--- src/rtl/alu_seq_pkg.sv ---
// Shared types and opcode constants for the ALU lane sequencer.
package alu_seq_pkg;

    typedef enum logic [1:0] {
        ST_IDLE = 2'b00,
        ST_RUN  = 2'b01,
        ST_DONE = 2'b10
    } seq_state_e;

    localparam logic [2:0] OP_PASS = 3'b000;
    localparam logic [2:0] OP_ADD  = 3'b100;
    localparam logic [2:0] OP_SUB  = 3'b101;
    localparam logic [2:0] OP_DIV  = 3'b110;
    localparam logic [2:0] OP_MUL  = 3'b111;

endpackage

--- src/rtl/alu_lane_sequencer_if.sv ---
// Issue-side, ALU-side and result-side signals of the lane sequencer.
interface alu_lane_sequencer_if #(
    parameter int WIDTH = 18,
    parameter int LANES = 4
);
    logic                     in_valid;
    logic                     in_ready;
    logic [2:0]               in_sel;
    logic [LANES-1:0]         in_mask;
    logic [LANES*WIDTH-1:0]   in_a;
    logic [LANES*WIDTH-1:0]   in_b;

    logic [WIDTH-1:0]         alu_a;
    logic [WIDTH-1:0]         alu_b;
    logic [2:0]               alu_sel;
    logic [WIDTH-1:0]         alu_out;
    logic [3:0]               alu_nzvc;

    logic                     out_valid;
    logic                     out_ready;
    logic [LANES*WIDTH-1:0]   out_vec;
    logic [LANES*4-1:0]       out_nzvc;
    logic                     out_v_any;
    logic                     out_c_any;
    logic                     busy;

    modport slave (
        input  in_valid, in_sel, in_mask, in_a, in_b, alu_out, alu_nzvc, out_ready,
        output in_ready, alu_a, alu_b, alu_sel, out_valid, out_vec, out_nzvc,
               out_v_any, out_c_any, busy
    );

    modport master (
        output in_valid, in_sel, in_mask, in_a, in_b, alu_out, alu_nzvc, out_ready,
        input  in_ready, alu_a, alu_b, alu_sel, out_valid, out_vec, out_nzvc,
               out_v_any, out_c_any, busy
    );

endinterface

--- src/rtl/alu_lane_sequencer_next.sv ---
// Mask scanner: lowest set lane strictly above ptr_i, or lowest set lane overall
// when from_start_i is high. none_o flags that no such lane exists.
module lane_next_finder #(
    parameter int LANES  = 4,
    parameter int LANE_W = 2
) (
    input  logic [LANES-1:0]  mask_i,
    input  logic [LANE_W-1:0] ptr_i,
    input  logic              from_start_i,
    output logic [LANE_W-1:0] idx_o,
    output logic              none_o
);

    // NOTE: combinational logic uses blocking '=' with defaults first, so no latch
    // is inferred; the descending scan lets the lowest qualifying lane win.
    always_comb begin
        idx_o  = '0;
        none_o = 1'b1;
        for (int i = LANES - 1; i >= 0; i--) begin
            if (mask_i[i] && (from_start_i || (i > int'(ptr_i)))) begin
                idx_o  = LANE_W'(i);
                none_o = 1'b0;
            end
        end
    end

endmodule

--- src/rtl/alu_lane_sequencer.sv ---
// Sequences the active lanes of a vector op through one shared scalar ALU,
// one lane per cycle in ascending order, and returns the assembled result.
module alu_lane_sequencer
    import alu_seq_pkg::*;
#(
    parameter int WIDTH = 18,
    parameter int LANES = 4
) (
    input  logic                clk,
    input  logic                rst,
    alu_lane_sequencer_if.slave bus
);

    localparam int LANE_W = (LANES > 1) ? $clog2(LANES) : 1;

    seq_state_e                    state_q;
    logic                          in_ready_q;
    logic                          out_valid_q;
    logic                          v_any_q;
    logic                          c_any_q;
    logic [2:0]                    alu_sel_q;
    logic [WIDTH-1:0]              alu_a_q;
    logic [WIDTH-1:0]              alu_b_q;
    logic [LANE_W-1:0]             ptr_q;
    logic [LANES-1:0]              mask_q;
    logic [LANES-1:0][WIDTH-1:0]   a_q;
    logic [LANES-1:0][WIDTH-1:0]   b_q;
    logic [LANES-1:0][WIDTH-1:0]   res_q;
    logic [LANES-1:0][3:0]         nzvc_q;

    logic [LANES-1:0][WIDTH-1:0]   in_a_lanes;
    logic [LANES-1:0][WIDTH-1:0]   in_b_lanes;
    logic [LANE_W-1:0]             first_idx;
    logic [LANE_W-1:0]             next_idx;
    logic                          first_none;
    logic                          next_none;
    logic                          accept;

    assign in_a_lanes = bus.in_a;
    assign in_b_lanes = bus.in_b;
    assign accept     = bus.in_valid && in_ready_q;

    lane_next_finder #(.LANES(LANES), .LANE_W(LANE_W)) u_first (
        .mask_i       (bus.in_mask),
        .ptr_i        ('0),
        .from_start_i (1'b1),
        .idx_o        (first_idx),
        .none_o       (first_none)
    );

    lane_next_finder #(.LANES(LANES), .LANE_W(LANE_W)) u_next (
        .mask_i       (mask_q),
        .ptr_i        (ptr_q),
        .from_start_i (1'b0),
        .idx_o        (next_idx),
        .none_o       (next_none)
    );

    // NOTE: operand storage is only read after an accept writes it, so it has no
    // reset and lives in its own block apart from the reset control state.
    always_ff @(posedge clk) begin
        if (accept) begin
            mask_q <= bus.in_mask;
            a_q    <= in_a_lanes;
            b_q    <= in_b_lanes;
        end
    end

    always_ff @(posedge clk or negedge rst) begin
        if (!rst) begin
            state_q     <= ST_IDLE;
            in_ready_q  <= 1'b1;
            out_valid_q <= 1'b0;
            v_any_q     <= 1'b0;
            c_any_q     <= 1'b0;
            alu_sel_q   <= OP_PASS;
            alu_a_q     <= '0;
            alu_b_q     <= '0;
            ptr_q       <= '0;
            res_q       <= '0;
            nzvc_q      <= '0;
        end else begin
            unique case (state_q)
                ST_IDLE: begin
                    if (accept) begin
                        in_ready_q <= 1'b0;
                        res_q      <= in_a_lanes;
                        nzvc_q     <= '0;
                        v_any_q    <= 1'b0;
                        c_any_q    <= 1'b0;
                        if (first_none) begin
                            state_q <= ST_DONE;
                        end else begin
                            state_q   <= ST_RUN;
                            ptr_q     <= first_idx;
                            alu_a_q   <= in_a_lanes[first_idx];
                            alu_b_q   <= in_b_lanes[first_idx];
                            alu_sel_q <= bus.in_sel;
                        end
                    end
                end
                ST_RUN: begin
                    res_q[ptr_q]  <= bus.alu_out;
                    nzvc_q[ptr_q] <= bus.alu_nzvc;
                    v_any_q       <= v_any_q | bus.alu_nzvc[1];
                    c_any_q       <= c_any_q | bus.alu_nzvc[0];
                    if (next_none) begin
                        state_q   <= ST_DONE;
                        alu_sel_q <= OP_PASS;
                    end else begin
                        ptr_q   <= next_idx;
                        alu_a_q <= a_q[next_idx];
                        alu_b_q <= b_q[next_idx];
                    end
                end
                ST_DONE: begin
                    // Valid rises one cycle after entering DONE, giving k+1 latency.
                    if (!out_valid_q) begin
                        out_valid_q <= 1'b1;
                    end else if (bus.out_ready) begin
                        out_valid_q <= 1'b0;
                        in_ready_q  <= 1'b1;
                        state_q     <= ST_IDLE;
                    end
                end
                default: begin
                    state_q <= ST_IDLE;
                end
            endcase
        end
    end

    assign bus.in_ready  = in_ready_q;
    assign bus.alu_a     = alu_a_q;
    assign bus.alu_b     = alu_b_q;
    assign bus.alu_sel   = alu_sel_q;
    assign bus.out_valid = out_valid_q;
    assign bus.out_vec   = res_q;
    assign bus.out_nzvc  = nzvc_q;
    assign bus.out_v_any = v_any_q;
    assign bus.out_c_any = c_any_q;
    assign bus.busy      = (state_q != ST_IDLE);

endmodule

--- src/flat_wrapper.sv ---
// flat-port wrapper written by rule: the top's interface ports become plain ports
module alu_lane_sequencer_flat import alu_seq_pkg::*;
#(
    parameter int WIDTH = 18,
    parameter int LANES = 4
)
  (clk, rst, bus_in_valid, bus_in_sel, bus_in_mask, bus_in_a, bus_in_b, bus_alu_out, bus_alu_nzvc, bus_out_ready, bus_in_ready, bus_alu_a, bus_alu_b, bus_alu_sel, bus_out_valid, bus_out_vec, bus_out_nzvc, bus_out_v_any, bus_out_c_any, bus_busy);
  alu_lane_sequencer_if #(.WIDTH(WIDTH), .LANES(LANES)) bus_i ();
  input  logic clk;
  input  logic rst;
  input wire logic [$bits(bus_i.in_valid)-1:0] bus_in_valid;
  input wire logic [$bits(bus_i.in_sel)-1:0] bus_in_sel;
  input wire logic [$bits(bus_i.in_mask)-1:0] bus_in_mask;
  input wire logic [$bits(bus_i.in_a)-1:0] bus_in_a;
  input wire logic [$bits(bus_i.in_b)-1:0] bus_in_b;
  input wire logic [$bits(bus_i.alu_out)-1:0] bus_alu_out;
  input wire logic [$bits(bus_i.alu_nzvc)-1:0] bus_alu_nzvc;
  input wire logic [$bits(bus_i.out_ready)-1:0] bus_out_ready;
  output wire logic [$bits(bus_i.in_ready)-1:0] bus_in_ready;
  output wire logic [$bits(bus_i.alu_a)-1:0] bus_alu_a;
  output wire logic [$bits(bus_i.alu_b)-1:0] bus_alu_b;
  output wire logic [$bits(bus_i.alu_sel)-1:0] bus_alu_sel;
  output wire logic [$bits(bus_i.out_valid)-1:0] bus_out_valid;
  output wire logic [$bits(bus_i.out_vec)-1:0] bus_out_vec;
  output wire logic [$bits(bus_i.out_nzvc)-1:0] bus_out_nzvc;
  output wire logic [$bits(bus_i.out_v_any)-1:0] bus_out_v_any;
  output wire logic [$bits(bus_i.out_c_any)-1:0] bus_out_c_any;
  output wire logic [$bits(bus_i.busy)-1:0] bus_busy;
  assign bus_i.in_valid = bus_in_valid;
  assign bus_i.in_sel = bus_in_sel;
  assign bus_i.in_mask = bus_in_mask;
  assign bus_i.in_a = bus_in_a;
  assign bus_i.in_b = bus_in_b;
  assign bus_i.alu_out = bus_alu_out;
  assign bus_i.alu_nzvc = bus_alu_nzvc;
  assign bus_i.out_ready = bus_out_ready;
  assign bus_in_ready = bus_i.in_ready;
  assign bus_alu_a = bus_i.alu_a;
  assign bus_alu_b = bus_i.alu_b;
  assign bus_alu_sel = bus_i.alu_sel;
  assign bus_out_valid = bus_i.out_valid;
  assign bus_out_vec = bus_i.out_vec;
  assign bus_out_nzvc = bus_i.out_nzvc;
  assign bus_out_v_any = bus_i.out_v_any;
  assign bus_out_c_any = bus_i.out_c_any;
  assign bus_busy = bus_i.busy;
  alu_lane_sequencer #(.WIDTH(WIDTH), .LANES(LANES)) u_core (.clk(clk), .rst(rst), .bus(bus_i));
endmodule
--- config.mk ---
export PLATFORM = ihp-sg13g2
export DESIGN_NAME = alu_lane_sequencer_flat
export DESIGN_NICKNAME = d
export VERILOG_FILES = /design/src/rtl/alu_seq_pkg.sv /design/src/rtl/alu_lane_sequencer_if.sv /design/src/rtl/alu_lane_sequencer_next.sv /design/src/rtl/alu_lane_sequencer.sv /design/src/flat_wrapper.sv
export SDC_FILE = /design/constraint.sdc
export NUM_CORES = 1
export LEC_CHECK = 0
export ABC_CLOCK_PERIOD_IN_PS = 2600
export BUFFER_PORTS_ARGS = -buffer_cell sg13g2_buf_4
export CAP_MARGIN = 0
export CORE_MARGIN = 20
export CORE_UTILIZATION = 30
export DETAILED_ROUTE_END_ITERATION = 8
export PLACE_DENSITY = 0.48
export SYNTH_ARGS = -nofsm -noshare
export SYNTH_HDL_FRONTEND = slang
export SYNTH_SLANG_ARGS = --single-unit
--- constraint.sdc ---
create_clock -name clk -period 2.6 [get_ports clk]
set_input_delay 0.26 -clock clk [delete_from_list [all_inputs] [get_ports clk]]
set_output_delay 0.26 -clock clk [all_outputs]
set_load 0.005 [all_outputs]
==> results of run 1 <==
## routing by layer
layer	vias up	track usage
Metal4	15	0
Metal3	197	0.155
Metal1	6147	-
Metal2	5663	0.199
Metal5	-	0
## power breakdown
part           total (mW)  internal [mW]  switching (mW)
sequential           9.47           8.69           0.778
combinational        4.85           2.58            2.27
clock                4.20           2.80            1.40
## worst register-to-register path, stage by stage, from the launching register on
cell and delay (ns):
dfrbpq_1 0.23, buf_1 0.19, nand2b_1 0.14, a21oi_1 0.10, o21ai_1 0.56, buf_2 0.30
buf_1 0.17, a221oi_1 0.06, a22oi_1 0.09
## stage by stage
| stage | hold WS (ns) | setup WS, ns | power (mW) | instance area, sq um | std cells |
|---|---|---|---|---|---|
| 2_1_floorplan | 0.262 | 1.29 | 12.3 | 27100 | 1545 |
| 3_3_place_gp | 0.272 | 0.644 | 14.4 | 31300 | 1909 |
| 3_5_place_dp | 0.276 | 0.631 | 14.4 | 31300 | 1909 |
| 4_1_cts | 0.0976 | 0.611 | 18.7 | 33600 | 1959 |
| 5_1_grt | 0.110 | 0.453 | 19.4 | 33600 | 1959 |
| 6_report | 0.149 | 0.606 | 18.5 | 33600 | 1959 |
## path summary, 6_finish.rpt
kind	startpoint	cells past startpoint	endpoint	slack, ns
max in group asynchronous	rst	4	u_core.bus.out_vec[24]	1.59
min	bus_in_sel[2]	3	u_core.bus.alu_sel[2]	0.15
max reg2reg	u_core.ptr_q[1]	8	u_core.bus.alu_b[8]	0.61
min in group asynchronous	rst	1	u_core.bus.alu_b[11]	0.26
max	u_core.ptr_q[1]	8	u_core.bus.alu_b[8]	0.61
min reg2reg	u_core.b_q[20]	2	u_core.b_q[20]	0.28
## registers in the layout, summed over array words and instances (netlist names)
signal	count
u_core.bus.out_v_any	1
u_core.a_q	72
u_core.bus.out_c_any	1
u_core.bus.out_vec	72
u_core.mask_q	3
u_core.state_q	2
u_core.bus.alu_a	18
u_core.bus.out_valid	1
u_core.bus.in_ready	1
u_core.bus.alu_b	18
u_core.bus.alu_sel	3
u_core.ptr_q	2
u_core.b_q	72
u_core.bus.out_nzvc	16
## cells in the final DEF (no fill, tap or decap)
cell / synthesis / layout
mux2_2: 1 / 1
a21o_1: 8 / 8
nand2b_1: 26 / 26
nand2b_2: 5 / 5
nor2b_1: 2 / 2
nor3_1: 64 / 64
or2_1: 13 / 13
mux2_1: 187 / 187
buf_16: 5 / 50
nand3b_1: 4 / 4
nand2_1: 190 / 190
buf_1: 34 / 167
nor3_2: 2 / 2
nand3_1: 4 / 4
nor2b_2: 3 / 3
and4_1: 2 / 2
a22oi_1: 153 / 153
nor4_2: 1 / 1
nor2_1: 38 / 38
inv_1: 99 / 99
a221oi_1: 45 / 45
dfrbpq_1: 282 / 282
buf_2: 45 / 9
nor2_2: 4 / 4
o21ai_1: 91 / 91
a21oi_2: 1 / 1
and2_1: 6 / 6
tiehi: 1 / 147
buf_4: 22 / 310
inv_2: 2 / 2
nor4_1: 2 / 2
a21oi_1: 41 / 41
## final cells by class
cell class                 instances  area (sq um)  share of cell area
sequential                       282         13800               0.412
multi-input combinational        893         10100               0.300
tie                              147          1070              0.0318
inverter                         101           553              0.0165
timing repair buffer             486          5790               0.173
clock buffer                      50          2270              0.0676
## cells by family (layout without fill, tap and decap cells)
| group | count (synthesis) | after routing |
|---|---|---|
| AND/OR/NAND/NOR | 366 | 366 |
| buffers and inverters | 223 | 637 |
| AO/OA/AOI/OAI | 339 | 339 |
| flip-flops | 282 | 282 |
| multiplexers | 188 | 188 |
| other | 1 | 147 |
==> impl_metrics.json, run 1 <==
{
  "finalSetupViolCount": 0,
  "fin_worst_skew_ns": 0.00809,
  "clockRootBuffer": "buf_16",
  "grt_pass1_wl_mm": 108,
  "grt.total_usage": 0.0875,
  "wl_metal2_mm": 38.1,
  "die_x_um": 334,
  "yosysUniqueCellTypes": 33,
  "dp_hpwl_mm": 62.2,
  "worst_pin_slew_ns": 0.704,
  "yosysTopAreaCellShare": 0.531,
  "drtAntennaViolNets": 0,
  "min_period_ns": 1.99,
  "synth.area.top_cells": "dfrbpq_1 (53%), mux2_1 (13%), a22oi_1 (6.4%)",
  "critPathTopFamily": "compound AO/OA/AOI/OAI gates",
  "rsz0062_at_grt": "no",
  "fill_cells": 5313,
  "routed_wl_mm": 76.3,
  "wl_metal3_mm": 36.7,
  "cp-end-kind": "register",
  "std_cell_rows": 77,
  "ios": 309,
  "crit_buf_inv": 3,
  "num_vias": 12022,
  "leakagePower_nw": 3490,
  "synth_comb_area_leader": "compound AO/OA/AOI/OAI gates",
  "outcome": "finished, final reports clean",
  "die_area_sq_um": 112000,
  "clk_latency_ns": 0.27,
  "drv_slew": 0,
  "arrival_ns": 2.13,
  "cts-hold-fix-buffers": 0,
  "num_antenna_cells": 0,
  "postSynthAreaPerCell_sq_um": 18.6,
  "yosysMostFrequentCell": "dfrbpq_1",
  "wl_per_cell_um": 38.9,
  "yosys.area.top_type": "dfrbpq_1",
  "n_tap_cell": 0,
  "initial_utilization": 0.304,
  "drc": 0,
  "peakVddDrop_uv": 11500,
  "critical-path-max-stage-delay_ns": 0.56,
  "cts_tree": "done",
  "synth_common_cells": "dfrbpq_1 (282), nand2_1 (190), mux2_1 (187)",
  "critical_path_required_ns": 2.74,
  "synth-main-ff-cell": "dfrbpq_1",
  "slew_headroom": 0.719,
  "synth-simple-area-share": 0.116,
  "drv_cap": 0,
  "finalCritPeriodShare": 0.767,
  "overflow": 0,
  "hold_path.class": "in2reg",
  "cts_setup_buffers": 0,
  "grt_max_degree": 9,
  "coreArea_sq_um": 85600,
  "start_kind": "register",
  "cts.sinks": 282,
  "areaGrowthSynthToFinish_pct": 29.0,
  "fmax_mhz": 502,
  "ys_warn_count": 1,
  "synth-xor-area-share": 0,
  "io_buffers": 308,
  "drive_gt1_frac": 0.198,
  "cts_resized": 0,
  "yosysSeqAreaShare": 0.531,
  "via_per_inst": 6.14,
  "numCtsBuffers": 45,
  "path_class": "reg2reg",
  "gp_congestion": 0.576,
  "antenna_found_initial": 0,
  "drt-initial-drc-count": 637,
  "utilization": 0.392,
  "clk_path_buf_depth": 3,
  "synth_mux_area_frac": 0.131,
  "crit_top_cell": "buf_1",
  "powerDensity_nw_per_um2": 552,
  "nets": 2133,
  "grt_pass1_vias": 12987,
  "crit_chain": "buf_1, nand2b_1, a21oi_1, o21ai_1, buf_2, buf_1, a221oi_1, a22oi_1",
  "syn_inst": 1399,
  "drv_fanout": 0,
  "finalHoldViolCount": 0,
  "cts.clk_slew.worst_paths_ns": 0.03,
  "htreeDepth": 3,
  "worstPathMaxFanout": 8,
  "critical-path-slowest-cell": "o21ai_1",
  "yosys_register_bits": 282,
  "fin_setup_tns_ns": 0,
  "syn-cell-area_sq_um": 26000,
  "wl_metal4_mm": 1.32,
  "maxUsedRoutingLayer": "Metal5",
  "first_pass_iters": 4,
  "synth-compound-area-share": 0.139,
  "die_h_um": 334
}
Note: power is estimated with default switching activity, not from simulation.
==> inputs of run 2 (changes only) <==
--- a/config.mk
+++ b/config.mk
@@ -5,7 +5,7 @@
 export SDC_FILE = /design/constraint.sdc
 export NUM_CORES = 1
 export LEC_CHECK = 0
-export ABC_CLOCK_PERIOD_IN_PS = 2600
+export ABC_CLOCK_PERIOD_IN_PS = 2020
 export BUFFER_PORTS_ARGS = -buffer_cell sg13g2_buf_4
 export CAP_MARGIN = 0
 export CORE_MARGIN = 20
==> constraint.sdc (replaced) <==
create_clock -name clk -period 2.02 [get_ports clk]
set_input_delay 0.202 -clock clk [delete_from_list [all_inputs] [get_ports clk]]
set_output_delay 0.202 -clock clk [all_outputs]
set_load 0.005 [all_outputs]
==> impl_metrics.json, run 2 (synthesis gave the netlist of run 1 again) <==
{
  "drv_slew": 0,
  "die_x_um": 334,
  "drc": 0,
  "fin_worst_skew_ns": 0.00883,
  "clockRootBuffer": "buf_16",
  "numCtsBuffers": 45,
  "peakVddDrop_uv": 30100,
  "die_area_sq_um": 112000,
  "holdWs_ns": 0.0932,
  "rsz0062_at_grt": "no",
  "cts.clk_slew.worst_paths_ns": 0.03,
  "finalSetupViolCount": 0,
  "finalCritPeriodShare": 0.859,
  "routed_wl_mm": 77.1,
  "worst_pin_slew_ns": 0.630,
  "powerDensity_nw_per_um2": 710,
  "layout_commonest_cell": "buf_4",
  "start_kind": "register",
  "drt-initial-drc-count": 580,
  "wl_per_cell_um": 39.2,
  "grt.total_usage": 0.0883,
  "coreArea_sq_um": 85600,
  "cts_setup_buffers": 0,
  "drv_cap": 0,
  "fmax_mhz": 577,
  "drv_fanout": 0,
  "io_buffers": 308,
  "min_period_ns": 1.73,
  "p_total_mw": 24.0,
  "worstPathMaxFanout": 8,
  "outcome": "finished, final reports clean",
  "path_class": "reg2reg",
  "cp-end-kind": "register",
  "die_h_um": 334,
  "fin_cells": 1967,
  "dp.cells": 1917,
  "hold_path.class": "in2reg",
  "gp_congestion": 0.581,
  "clk_latency_ns": 0.28,
  "grt_pass1_vias": 13005,
  "mostFrequentLayoutCells": "buf_4 (314), dfrbpq_1 (282), nand2_1 (190)",
  "clk_path_buf_depth": 3,
  "nets": 2141,
  "cts.sinks": 282,
  "areaGrowthSynthToFinish_pct": 29.8,
  "dp_hpwl_mm": 63.2,
  "cts_tree": "done",
  "initial_utilization": 0.304,
  "via_per_inst": 6.12,
  "fin_setup_tns_ns": 0,
  "std_cell_rows": 77,
  "cts_resized": 0,
  "drive_gt1_frac": 0.207,
  "num_vias": 12030,
  "n_tap_cell": 0,
  "htreeDepth": 3,
  "drtAntennaViolNets": 0,
  "grt_max_degree": 9,
  "overflow": 0,
  "cts-hold-fix-buffers": 0,
  "num_antenna_cells": 0,
  "critical_path_required_ns": 2.16,
  "fill_cells": 5317,
  "first_pass_iters": 5,
  "ios": 309,
  "antenna_found_initial": 0,
  "finalHoldViolCount": 0,
  "leakagePower_nw": 3470,
  "slew_headroom": 0.749,
  "grt_pass1_wl_mm": 109,
  "arrival_ns": 1.88
}
## run 2: metal layers
layer,wire length [um],part of all wire,track usage
Metal5,41,0.00053,0
Metal4,954,0.012,0
Metal3,37400,0.49,0.157
Metal2,38600,0.50,0.200
## run 2: path summary, 6_finish.rpt
| check | startpoint | to | slack [ns] | cells past startpoint |
|---|---|---|---|---|
| hold reg to reg | u_core.b_q[15] | u_core.b_q[15] | 0.28 | 2 |
| max in group asynchronous | rst | u_core.bus.out_vec[60] | 1.23 | 4 |
| min in group asynchronous | rst | u_core.bus.alu_b[17] | 0.20 | 1 |
| setup reg to reg | u_core.ptr_q[1] | u_core.bus.alu_a[14] | 0.29 | 8 |
| hold / removal | bus_in_sel[2] | u_core.bus.alu_sel[2] | 0.09 | 3 |
| setup / recovery | u_core.ptr_q[1] | u_core.bus.alu_a[14] | 0.29 | 8 |
## run 2: cell type report
cell class / instances / area (sq um) / share of cell area
Clock buffer: 50 / 2270 / 0.0672
Inverter: 101 / 553 / 0.0164
Multi-Input combinational cell: 893 / 10100 / 0.298
Sequential cell: 282 / 13800 / 0.409
Timing Repair Buffer: 494 / 6010 / 0.178
Tie cell: 147 / 1070 / 0.0316
## run 2: worst max-delay path, cell delays in order, from the launching register on
cell      delay [ns]
dfrbpq_1        0.26
mux2_2          0.26
a22oi_1         0.19
buf_4           0.18
buf_2           0.15
buf_1           0.19
nand2b_2        0.07
a221oi_1        0.21
a22oi_1         0.09
## run 2: report_power, final
| part | internal [mW] | switching (mW) |
|---|---|---|
| registers | 11.2 | 1.03 |
| clock network | 3.60 | 1.84 |
| logic | 3.38 | 2.93 |
## run 2: through the flow
stage | cell area [sq um] | setup WS (ns) | utilization
2_1_floorplan | 27100 | 0.709 | -
3_3_place_gp | 31500 | 0.334 | 0.368
3_5_place_dp | 31500 | 0.303 | 0.368
4_1_cts | 33800 | 0.283 | 0.394
5_1_grt | 33800 | 0.126 | 0.394
6_report | 33800 | 0.286 | 0.394
==> inputs of run 3 (changes only) <==
--- a/config.mk
+++ b/config.mk
@@ -12,6 +12,7 @@
 export CORE_UTILIZATION = 30
 export DETAILED_ROUTE_END_ITERATION = 8
 export PLACE_DENSITY = 0.48
+export RECOVER_POWER = 100
 export SYNTH_ARGS = -nofsm -noshare
 export SYNTH_HDL_FRONTEND = slang
 export SYNTH_SLANG_ARGS = --single-unit
==> impl_metrics.json, run 3 (synthesis gave the netlist of run 1 again) <==
{
  "grt.total_usage": 0.0883,
  "num_vias": 12105,
  "coreArea_sq_um": 85600,
  "n_tap_cell": 0,
  "fin_worst_skew_ns": 0.00861,
  "crit_start": "u_core.ptr_q[1]",
  "min_period_ns": 1.78,
  "finalSetupViolCount": 0,
  "drive_gt1_frac": 0.132,
  "fmax_mhz": 563,
  "grt_pass1_wl_mm": 109,
  "num_antenna_cells": 0,
  "gp_congestion": 0.581,
  "drv_cap": 0,
  "critPathTopFamily": "buffers and inverters",
  "slew_headroom": 0.775,
  "crit_buf_inv": 5,
  "drc": 0,
  "utilization": 0.391,
  "register_area_sq_um": 13800,
  "cts-hold-fix-buffers": 0,
  "arrival_ns": 1.92,
  "cts.sinks": 282,
  "rsz0062_at_grt": "no",
  "overflow": 0,
  "first_pass_iters": 5,
  "cts_setup_buffers": 0,
  "nets": 2141,
  "layout_commonest_cell": "dfrbpq_1",
  "cp-end-kind": "register",
  "clockRootBuffer": "buf_16",
  "finalHoldViolCount": 0,
  "antenna_found_initial": 0,
  "multi_input_area_sq_um": 10000,
  "outcome": "finished, final reports clean",
  "hold_start": "bus_in_sel[2]",
  "drv_fanout": 0,
  "worst_pin_slew_ns": 0.565,
  "crit_chain": "buf_1, inv_2, a22oi_1, buf_4, buf_2, buf_1, nand2b_2, a221oi_1, a22oi_1",
  "routed_wl_mm": 77.1,
  "die_area_sq_um": 112000,
  "powerDensity_nw_per_um2": 703,
  "critical_path_required_ns": 2.16,
  "cts_resized": 0,
  "areaGrowthSynthToFinish_pct": 28.9,
  "drt-initial-drc-count": 609,
  "grt_pass1_vias": 13005,
  "fill_cells": 5343,
  "htreeDepth": 3,
  "cts.clk_slew.worst_paths_ns": 0.03,
  "die_h_um": 334,
  "mostFrequentLayoutCells": "dfrbpq_1 (282), buf_1 (192), nand2_1 (190)",
  "cts_tree": "done",
  "grt_max_degree": 9,
  "critical-path-max-stage-delay_ns": 0.26,
  "critical-path-slowest-cell": "dfrbpq_1",
  "finalCritPeriodShare": 0.880,
  "worstReg2RegStart": "u_core.ptr_q[1]",
  "worstPathMaxFanout": 8,
  "drtAntennaViolNets": 0,
  "ios": 309,
  "hold_path.class": "in2reg",
  "clk_latency_ns": 0.28,
  "clk_path_buf_depth": 3,
  "path_class": "reg2reg",
  "wl_per_cell_um": 39.2,
  "numCtsBuffers": 45,
  "start_kind": "register",
  "leakagePower_nw": 3470,
  "initial_utilization": 0.304,
  "drv_slew": 0,
  "dp_hpwl_mm": 63.2,
  "die_x_um": 334,
  "peakVddDrop_uv": 30100,
  "via_per_inst": 6.15,
  "fin_setup_tns_ns": 0,
  "std_cell_rows": 77,
  "io_buffers": 308
}
[run 3: tightest hold or removal path: cells and delay by family]
family	cells	cell delay, ns
buffers and inverters	1	0.06
AOI/OAI and AO/OA	1	0.04
and+or+nand+nor	1	0.03
[run 3: metal layers]
layer,up-vias,global-route usage,routed length [um]
Metal2,5777,0.200,38100
Metal4,4,0,1490
Metal3,172,0.157,37500
Metal1,6152,-,-
Metal5,-,0,4
[run 3: final timing paths]
check,slack [ns],to,cells after the start
min in group asynchronous,0.38,u_core.bus.alu_b[17],1
max in group asynchronous,0.81,u_core.bus.alu_b[1],4
hold / removal,0.09,u_core.bus.alu_sel[2],3
hold reg to reg,0.28,u_core.bus.out_vec[64],2
setup / recovery,0.24,u_core.bus.alu_a[14],9
setup reg to reg,0.24,u_core.bus.alu_a[14],9
[run 3: cell type report]
cell class / instances / share of cell area
clock buffer: 50 / 0.0677
tie: 147 / 0.0318
timing repair buffer: 494 / 0.172
multi-input combinational: 893 / 0.300
sequential: 282 / 0.412
inverter: 101 / 0.0165
[run 3: power breakdown]
part           switching [mW]  internal, mW
logic                    2.93          3.08
registers               0.935          11.2
clock network            1.84          3.60
total                    5.70          17.9
[run 3: stage by stage]
stage               instance area, sq um  std cells  power, mW  hold WS [ns]  setup WS (ns)
global placement                   31500       1917       18.6         0.273          0.334
finish                             33500       1967       23.6        0.0936          0.242
floorplan                          27100       1545       15.8         0.262          0.709
global route                       33500       1967       24.7        0.0402         0.0653
detailed placement                 31500       1917       18.6         0.276          0.303
CTS                                33800       1967       24.1        0.0472          0.283
